$ cat config.mk
export PLATFORM = asap7
export DESIGN_NAME = seq_multiplier_flat
export DESIGN_NICKNAME = d
export VERILOG_FILES = /design/src/rtl/seq_multiplier_if.sv /design/src/rtl/seq_multiplier.sv /design/src/flat_wrapper.sv
export SDC_FILE = /design/constraint.sdc
export NUM_CORES = 2
export LEC_CHECK = 0
export BUFFER_PORTS_ARGS = -buffer_cell BUFx2_ASAP7_75t_R
export CAP_MARGIN = 25
export CORE_ASPECT_RATIO = 1.2
export CORE_MARGIN = 2
export CORE_UTILIZATION = 55
export CORNER = TC
export CTS_CLUSTER_DIAMETER = 15
export DETAILED_ROUTE_END_ITERATION = 16
export HOLD_SLACK_MARGIN = 6.0
export PLACE_DENSITY = 0.71
export SLEW_MARGIN = 0
export SYNTH_ARGS = -nofsm -noshare
export SYNTH_HDL_FRONTEND = slang
export SYNTH_SLANG_ARGS = --single-unit
$ cat constraint.sdc
# times in ps, capacitances in fF
create_clock -name clk -period 805 [get_ports clk]
set_input_delay 0 -clock clk [delete_from_list [all_inputs] [get_ports clk]]
set_output_delay 0 -clock clk [all_outputs]
set_load 2 [all_outputs]
$ cat src/rtl/seq_multiplier_if.sv
// Handshake and operand bus of the sequential multiplier.
// The master drives the request; the slave (the multiplier) returns busy/done/product.
interface seq_multiplier_if #(
  parameter int XLEN = 64
);
  logic            start;
  logic            kill;
  logic [2:0]      MULControl;
  logic            is_word;
  logic [XLEN-1:0] rs1;
  logic [XLEN-1:0] rs2;
  logic            busy;
  logic            done;
  logic [XLEN-1:0] product;

  modport master (
    output start, kill, MULControl, is_word, rs1, rs2,
    input  busy, done, product
  );

  modport slave (
    input  start, kill, MULControl, is_word, rs1, rs2,
    output busy, done, product
  );
endinterface

$ cat src/rtl/seq_multiplier.sv
// Iterative shift-add multiplier (MUL/MULH/MULHU/MULHSU/MULW), BPC multiplier bits per cycle.
// Handshake: start is taken only in IDLE when kill is low; done pulses for one cycle with product valid.
module seq_multiplier #(
  parameter int XLEN = 64,
  parameter int BPC  = 1
) (
  input  logic                clk,
  input  logic                rst_n,
  seq_multiplier_if.slave     bus,
  output logic [1:0]          dbg_state
);

  localparam int W2        = 2 * XLEN;
  localparam int ITER_FULL = XLEN / BPC;
  localparam int ITER_WORD = 32 / BPC;
  localparam int CW        = $clog2(ITER_FULL);

  typedef enum logic [1:0] {
    IDLE = 2'd0,
    CALC = 2'd1,
    DONE = 2'd2
  } state_t;

  state_t state, state_nxt;

  logic [W2-1:0]   mcand;
  logic [XLEN-1:0] mplier;
  logic [W2-1:0]   acc;
  logic [W2-1:0]   acc_sum;
  logic [CW-1:0]   cnt;
  logic            neg;
  logic            word_q;
  logic            high_q;
  logic [XLEN-1:0] product_q;
  logic [XLEN-1:0] result_sel;
  logic [XLEN-1:0] word_res;

  logic            accept;
  logic            word_mode;
  logic            a_signed, b_signed, a_neg, b_neg, zero_in;
  logic [XLEN-1:0] a_w, b_w, a_ext, b_ext, a_mag, b_mag;

  // Operand conditioning at acceptance: word extension, signedness, magnitudes.
  always_comb begin
    accept    = (state == IDLE) && bus.start && !bus.kill;
    word_mode = bus.is_word && (bus.MULControl == 3'b100) && (XLEN == 64);
    a_w       = XLEN'($signed(bus.rs1[31:0]));
    b_w       = XLEN'($signed(bus.rs2[31:0]));
    a_ext     = word_mode ? a_w : bus.rs1;
    b_ext     = word_mode ? b_w : bus.rs2;
    a_signed  = (bus.MULControl != 3'b110);
    b_signed  = !bus.MULControl[1];
    a_neg     = a_signed && a_ext[XLEN-1];
    b_neg     = b_signed && b_ext[XLEN-1];
    a_mag     = a_neg ? -a_ext : a_ext;
    b_mag     = b_neg ? -b_ext : b_ext;
    zero_in   = (a_ext == '0) || (b_ext == '0) || !bus.MULControl[2];
  end

  always_comb begin
    acc_sum = acc;
    for (int i = 0; i < BPC; i++) begin
      if (mplier[i]) acc_sum = acc_sum + (mcand << i);
    end
  end

  always_comb begin
    word_res   = XLEN'($signed(acc[31:0]));
    result_sel = word_q ? word_res : (high_q ? acc[W2-1:XLEN] : acc[XLEN-1:0]);
  end

  // State register
  always_ff @(posedge clk) begin
    if (!rst_n) state <= IDLE;
    else        state <= state_nxt;
  end

  // Next-state logic
  always_comb begin
    state_nxt = state;
    case (state)
      IDLE:    if (accept) state_nxt = CALC;
      CALC:    if (bus.kill) state_nxt = IDLE;
               else if (cnt == '0) state_nxt = DONE;
      DONE:    state_nxt = IDLE;
      default: state_nxt = IDLE;
    endcase
  end

  // Outputs; a kill in DONE suppresses the pulse and leaves the held product alone.
  always_comb begin
    bus.busy    = (state != IDLE);
    bus.done    = (state == DONE) && !bus.kill;
    bus.product = bus.done ? result_sel : product_q;
    dbg_state   = state;
  end

  // Datapath
  always_ff @(posedge clk) begin
    if (!rst_n) begin
      mcand     <= '0;
      mplier    <= '0;
      acc       <= '0;
      cnt       <= '0;
      neg       <= 1'b0;
      word_q    <= 1'b0;
      high_q    <= 1'b0;
      product_q <= '0;
    end else begin
      case (state)
        IDLE: begin
          if (accept) begin
            mcand  <= W2'(a_mag);
            mplier <= zero_in ? '0 : b_mag;
            acc    <= '0;
            neg    <= zero_in ? 1'b0 : (a_neg ^ b_neg);
            cnt    <= zero_in ? '0 : (word_mode ? CW'(ITER_WORD - 1) : CW'(ITER_FULL - 1));
            word_q <= word_mode;
            high_q <= (bus.MULControl != 3'b100);
          end
        end
        CALC: begin
          if (!bus.kill) begin
            // Sign is applied once, on the edge that leaves CALC.
            acc    <= (cnt == '0 && neg) ? -acc_sum : acc_sum;
            mcand  <= mcand << BPC;
            mplier <= mplier >> BPC;
            cnt    <= cnt - 1'b1;
          end
        end
        DONE: begin
          if (!bus.kill) product_q <= result_sel;
        end
        default: ;
      endcase
    end
  end

endmodule

$ cat src/flat_wrapper.sv
// flat-port wrapper written by rule: the top's interface ports become plain ports
module seq_multiplier_flat 
#(
  parameter int XLEN = 64,
  parameter int BPC  = 1
)
  (clk, rst_n, dbg_state, bus_start, bus_kill, bus_MULControl, bus_is_word, bus_rs1, bus_rs2, bus_busy, bus_done, bus_product);
  seq_multiplier_if #(.XLEN(XLEN)) bus_i ();
  input  logic clk;
  input  logic rst_n;
  output logic [1:0] dbg_state;
  input wire logic [$bits(bus_i.start)-1:0] bus_start;
  input wire logic [$bits(bus_i.kill)-1:0] bus_kill;
  input wire logic [$bits(bus_i.MULControl)-1:0] bus_MULControl;
  input wire logic [$bits(bus_i.is_word)-1:0] bus_is_word;
  input wire logic [$bits(bus_i.rs1)-1:0] bus_rs1;
  input wire logic [$bits(bus_i.rs2)-1:0] bus_rs2;
  output wire logic [$bits(bus_i.busy)-1:0] bus_busy;
  output wire logic [$bits(bus_i.done)-1:0] bus_done;
  output wire logic [$bits(bus_i.product)-1:0] bus_product;
  assign bus_i.start = bus_start;
  assign bus_i.kill = bus_kill;
  assign bus_i.MULControl = bus_MULControl;
  assign bus_i.is_word = bus_is_word;
  assign bus_i.rs1 = bus_rs1;
  assign bus_i.rs2 = bus_rs2;
  assign bus_busy = bus_i.busy;
  assign bus_done = bus_i.done;
  assign bus_product = bus_i.product;
  seq_multiplier #(.XLEN(XLEN), .BPC(BPC)) u_core (.clk(clk), .rst_n(rst_n), .bus(bus_i), .dbg_state(dbg_state));
endmodule
### Word-level counts from Yosys, hierarchy flattened

Cells that the tools add are included.

* $add $sub $neg: 5
* eq/ne operators: 8
* muxes and demuxes: 29
* bitwise gates (word level): 2
* reduce and logical (&&, ||, !) cells: 22

Operators by type and width (count)
* 2-to-1 mux 128 bit: 6
* 2-to-1 mux 64 bit: 10
* one-hot mux 128 bit (2 select lines): 2
* adder 128 bit: 1
* logical NOT 64 bit: 2
* negator 128 bit: 1
* negator 64 bit: 2
* one-hot mux 64 bit (2 select lines): 1
* 2-to-1 mux 6 bit: 4
* one-hot mux 6 bit (2 select lines): 1
* logical AND 1 bit: 7
* logical NOT 6 bit: 1
* 2-to-1 mux 2 bit: 3
* != test 3 bit (second input constant): 2
* AND reduction 2 bit: 3
* subtractor 6 x 1 -> 6 bit (second input constant): 1
* one-hot mux 2 bit (2 select lines): 1
* nonzero test 2 bit: 2
* equality test 3 bit (second input constant): 1
* logical NOT 1 bit: 3
* != test 3 x 2 -> 1 bit (second input constant): 1
* AND reduction 3 bit: 1
* equality test 2 x 1 -> 1 bit (second input constant): 1
* equality test 2 bit (second input constant): 1
* 7 further kinds: 8

* register bits: 395
* input port bits: 136
* output and inout bits: 68
* logic and storage cells: 75

### Depth between registers and ports, before layout

* depth after elaboration: 9
* depth in mapped cells: 20
* depth with buffers taken out: 17

### Worst setup path after synthesis

No wires, ideal clock.

* kind: register to register
* start point: register u_core.acc[1]
* end point: register u_core.acc[127]
* setup time: 20.4 ps
* arrival time: 733.0 ps
* data required time: 784.6 ps
* slack: 51.7 ps
* cell stages (with the launch flop): 18
* path buffers: 0
* period minus slack after synthesis: 753.3 ps
* cells stage by stage: DFFHQNx1 INVx1 FAx1 INVx1 OR3x1 AO22x1 AO21x1 AO211x2 OR5x1 OR5x1 OR4x1 OR5x1 OR5x1 OR5x1 OR4x1 AO221x1 NAND2x1 AO221x1

* longest elaborated chain between the ends: 6

Ends and longest elaborated chain
* start: declaration: line seq_multiplier.sv:28 `logic [W2-1:0] acc;`
* start signal: assignment: line seq_multiplier.sv:125 `acc <= (cnt == '0 && neg) ? -acc_sum : acc_sum;`
* adder 128 bit: line seq_multiplier.sv:63 `if (mplier[i]) acc_sum = acc_sum + (mcand << i);`
* 2-to-1 mux 128 bit (*): line seq_multiplier.sv:63
* negator 128 bit: line seq_multiplier.sv:125
* 2-to-1 mux 128 bit (*): line seq_multiplier.sv:125
* 2-to-1 mux 128 bit (*): line seq_multiplier.sv:123 `if (!bus.kill) begin`
* one-hot mux 128 bit (2 select lines) (*): line seq_multiplier.sv:110 `case (state)`

Mark *: on every way between the ends. The rest lies on a longest branch, timed or not. The select of a mux whose other input is x is not followed.
A chain may end at the register's enable or synchronous reset.

### Worst setup path after layout

* start point: register u_core.mplier[0]
* end point: register u_core.acc[127]

* longest elaborated chain between the ends: 5

Ends and longest elaborated chain
* start: declaration: line seq_multiplier.sv:27 `logic [XLEN-1:0] mplier;`
* start signal: assignment: line seq_multiplier.sv:114 `mplier <= zero_in ? '0 : b_mag;`
* start signal: assignment: line seq_multiplier.sv:127 `mplier <= mplier >> BPC;`
* 2-to-1 mux 128 bit (*): line seq_multiplier.sv:63
* negator 128 bit: line seq_multiplier.sv:125
* 2-to-1 mux 128 bit (*): line seq_multiplier.sv:125
* 2-to-1 mux 128 bit (*): line seq_multiplier.sv:123
* one-hot mux 128 bit (2 select lines) (*): line seq_multiplier.sv:110

Marked as above.

==> impl_results.md <==
* Mapped Area at between 700 and 800 um2
* Fin crit share at around 100%
* Peak Freq at ~1200 MHz
* Share of layout cells above drive strength 1 at 45.5%
* Row Count at between 100 and 150
* Worst EP required at 902 ps
* GPL Wtd Cong at around 0.74
* CP endpoint kind: flop
* Hold Vio Cnt, Final at 0
* Leakage power at approximately 800 nW
* Avg Vias per Cell at 9.74
* Register Area at between 100 and 150 um2
* Layout area overhead at 6.95%
* DRT antenna net count at 0
* Worst hold path cell count at 8
* HP Class: in2reg
* Area share of and/or/nand/nor cells after synthesis at 32.0%
* Dpl cells at 6516
* Core ar. at approximately 1300 um2
* TritonCTS clock tree: built
* Worst-Skew Late Latency at around 110 ps
* Final Setup Violations at 0
* WHS at 12.8 ps
* Largest family of logic cells by synthesized area: compound AO/OA/AOI/OAI gates
* Compound-cell area share of the yosys netlist at between 30 and 40%
* Crit Path Class: reg2reg
* Die area at about 1600 um2
* Largest net degree at the start of global routing at between 100 and 150
* Pwr/cell area at roughly 2200 nW/um2
* Register area share after synthesis at 15.9%
* Synth async-reset ratio at 0%
* Startpoint Class: flop
* XOR/XNOR share of the synthesized area at around a tenth
* Failing checks: max-slew violations
* Final Cell Area at 774 um2
* Adder-cell area share of the yosys netlist at less than 1%
* Max-slew headroom at -1.47%
* Die Y at between 40 and 50 um
* H-tree levels at 1
* CTS Sinks at between 300 and 400
* Finished Layout Cells at roughly 7000
* Most frequent cells in the layout: 608 x BUFx2, 583 x AND2x2, 420 x AO21x1
* Reg2Reg Depth at 15
* Global route total overflow at 0
* Status: complete, but fails checks
* Maxcap violations at 0
* Starting Density at a little under three fifths
* Avg WL per Cell at 3.83 um
* ANT cells at 0
* DR pass1 iterations at 5
* Synth Register Bits at slightly below 400
* Vias in the first global route at ~57000
* # DRC at 0
* RSZ-0062 raised after global routing: no
* Worst Max-Slew Pin Slew at 325 ps
* Multi-input logic area at 554 um2
* Setup TNS at 0 ps
* DR iter-0 viols at 1964
* Total CTS buffers at 26
* GRT Util Overall at a little under a fifth
* Wirelength, routed at 26700 um
* Clock buffer depth at 3
* Fillers at roughly 7100
* Final min period at roughly 800 ps
* Signal arrival time at the worst endpoint at 902 ps
* Detailed Place HPWL at 21400 um
* IO Count at a little over 200
* Commonest non-fill, non-tap cell in the layout: BUFx2
* Port Buffers at 203
* Syn Area/Cell at between 0.1 and 0.15 um2
* Synthesis Warnings at 1
* Crit Path Max Fanout at between 70 and 80
* Clock transition at path regs at about 18 ps
* Synthesized Nets at 6372
* Slew Limit Fails at 12
* Final #Nets at between 6000 and 7000
* Mapped Cells at 6235
* Die X at between 30 and 40 um
* Synth unique cells at 48
* Place WS at 17.3 ps
* DP Area at approximately 730 um2
* First-pass GRT wire length at ~37000 um
* Top_reg_cell synth: DFFHQNx1
* Vias at roughly 68000
* Peak supply drop at approximately 1.7 mV
* Final WS setup at between 0.7 and 0.8 ps
* Clk_skew at roughly 16 ps
* Clk root buf: BUFx8
-- final timing paths --
path / from / to / slack, ps
hold reg to reg: u_core.cnt[4] / u_core.cnt[4] / 70
hold / removal: bus_rs1[31] / u_core.mcand[31] / 13
setup / recovery: u_core.mplier[0] / u_core.acc[127] / 0.7
setup reg to reg: u_core.mplier[0] / u_core.acc[127] / 0.7
-- stage by stage --
stage,total power [W],utilization [%]
4_1_cts,0.00168,59.4
2_1_floorplan,0.00106,-
3_5_place_dp,0.00114,56.2
3_3_place_gp,0.00114,56.2
5_1_grt,0.00172,59.4
6_report,0.00169,59.4
-- layer usage --
metal  track usage [%]  vias up  wire (um)
M1                   -    23600          -
M2                35.8    36200       7530
M3                36.6     6880      12100
M4                6.53     1198       4040
M5                11.6       59       2750
M6              0.0976       28         54
M7                1.14        -        187
-- registers in the layout, indices dropped and copies added (netlist names) --
register and count:
u_core.acc 128, u_core.mcand 128, u_core.mplier 64, u_core.product_q 64, u_core.cnt 6, u_core.dbg_state 2, u_core.high_q 1, u_core.neg 1
u_core.word_q 1
-- cell type report --
cell class | count | area share (%)
tap | 366 | 1.38
timing repair buffer | 848 | 8.63
clock inverter | 15 | 0.330
sequential | 395 | 14.9
inverter | 350 | 1.99
multi-input combinational | 4968 | 71.6
clock buffer | 31 | 1.14
-- Yosys cell counts (77+ instances only) --
cell / number / area [um2]
XOR2x2: 206 / 33.0
OR5x1: 77 / 8.98
OAI22x1: 122 / 17.8
AND2x2: 583 / 51.0
AND3x1: 181 / 15.8
BUFx2: 500 / 36.5
OR2x2: 215 / 18.8
DFFHQNx1: 395 / 115
OA21x2: 387 / 39.5
NAND2x1: 390 / 34.1
AND4x1: 233 / 23.8
AOI211x1: 100 / 17.5
AOI21x1: 98 / 11.4
OR3x1: 344 / 30.1
AO221x1: 133 / 19.4
OR4x1: 165 / 16.8
NOR2x1: 179 / 15.7
AO32x1: 128 / 14.9
XNOR2x2: 253 / 40.6
INVx1: 350 / 15.3
AO21x1: 420 / 36.7
OAI21x1: 128 / 14.9
OA211x2: 240 / 28.0
-- what timing repair did --
action	4_1_cts	5_1_grt
hold endpoints to repair	258	0
setup buffers	0	5
hold buffers	406	0
setup endpoints to repair	0	5
-- kinds of logic after synthesis --
group,after synthesis
flip-flops,395
buffers and inverters,872
AND/OR/NAND/NOR,2483
AO/OA/AOI/OAI,1979
adder cells (fa/ha/maj),47
XOR/XNOR,459
-- worst max-delay path, cell delays in order, from the launching register on --
cell,delay [ps]
DFFHQNx3,99
INVx4,37
BUFx6f,48
BUFx10,53
AND2x2,59
AND4x1,26
AND2x2,26
OR3x1,30
OR4x1,44
AO222x2,54
OR5x1,62
NOR2x1,21
AND4x1,46
AO211x2,40
AND4x1,31
AO221x1,22
-- power by group --
part	internal, W	switching [W]	leakage (nW)	total (W)
sequential	0.000608	0.0000178	87.5	0.000626
combinational	0.000267	0.000291	700	0.000559
clock	0.000248	0.000261	16.5	0.000510
total	0.00112	0.000569	804	0.00169
(Power assumes the default switching activity.)
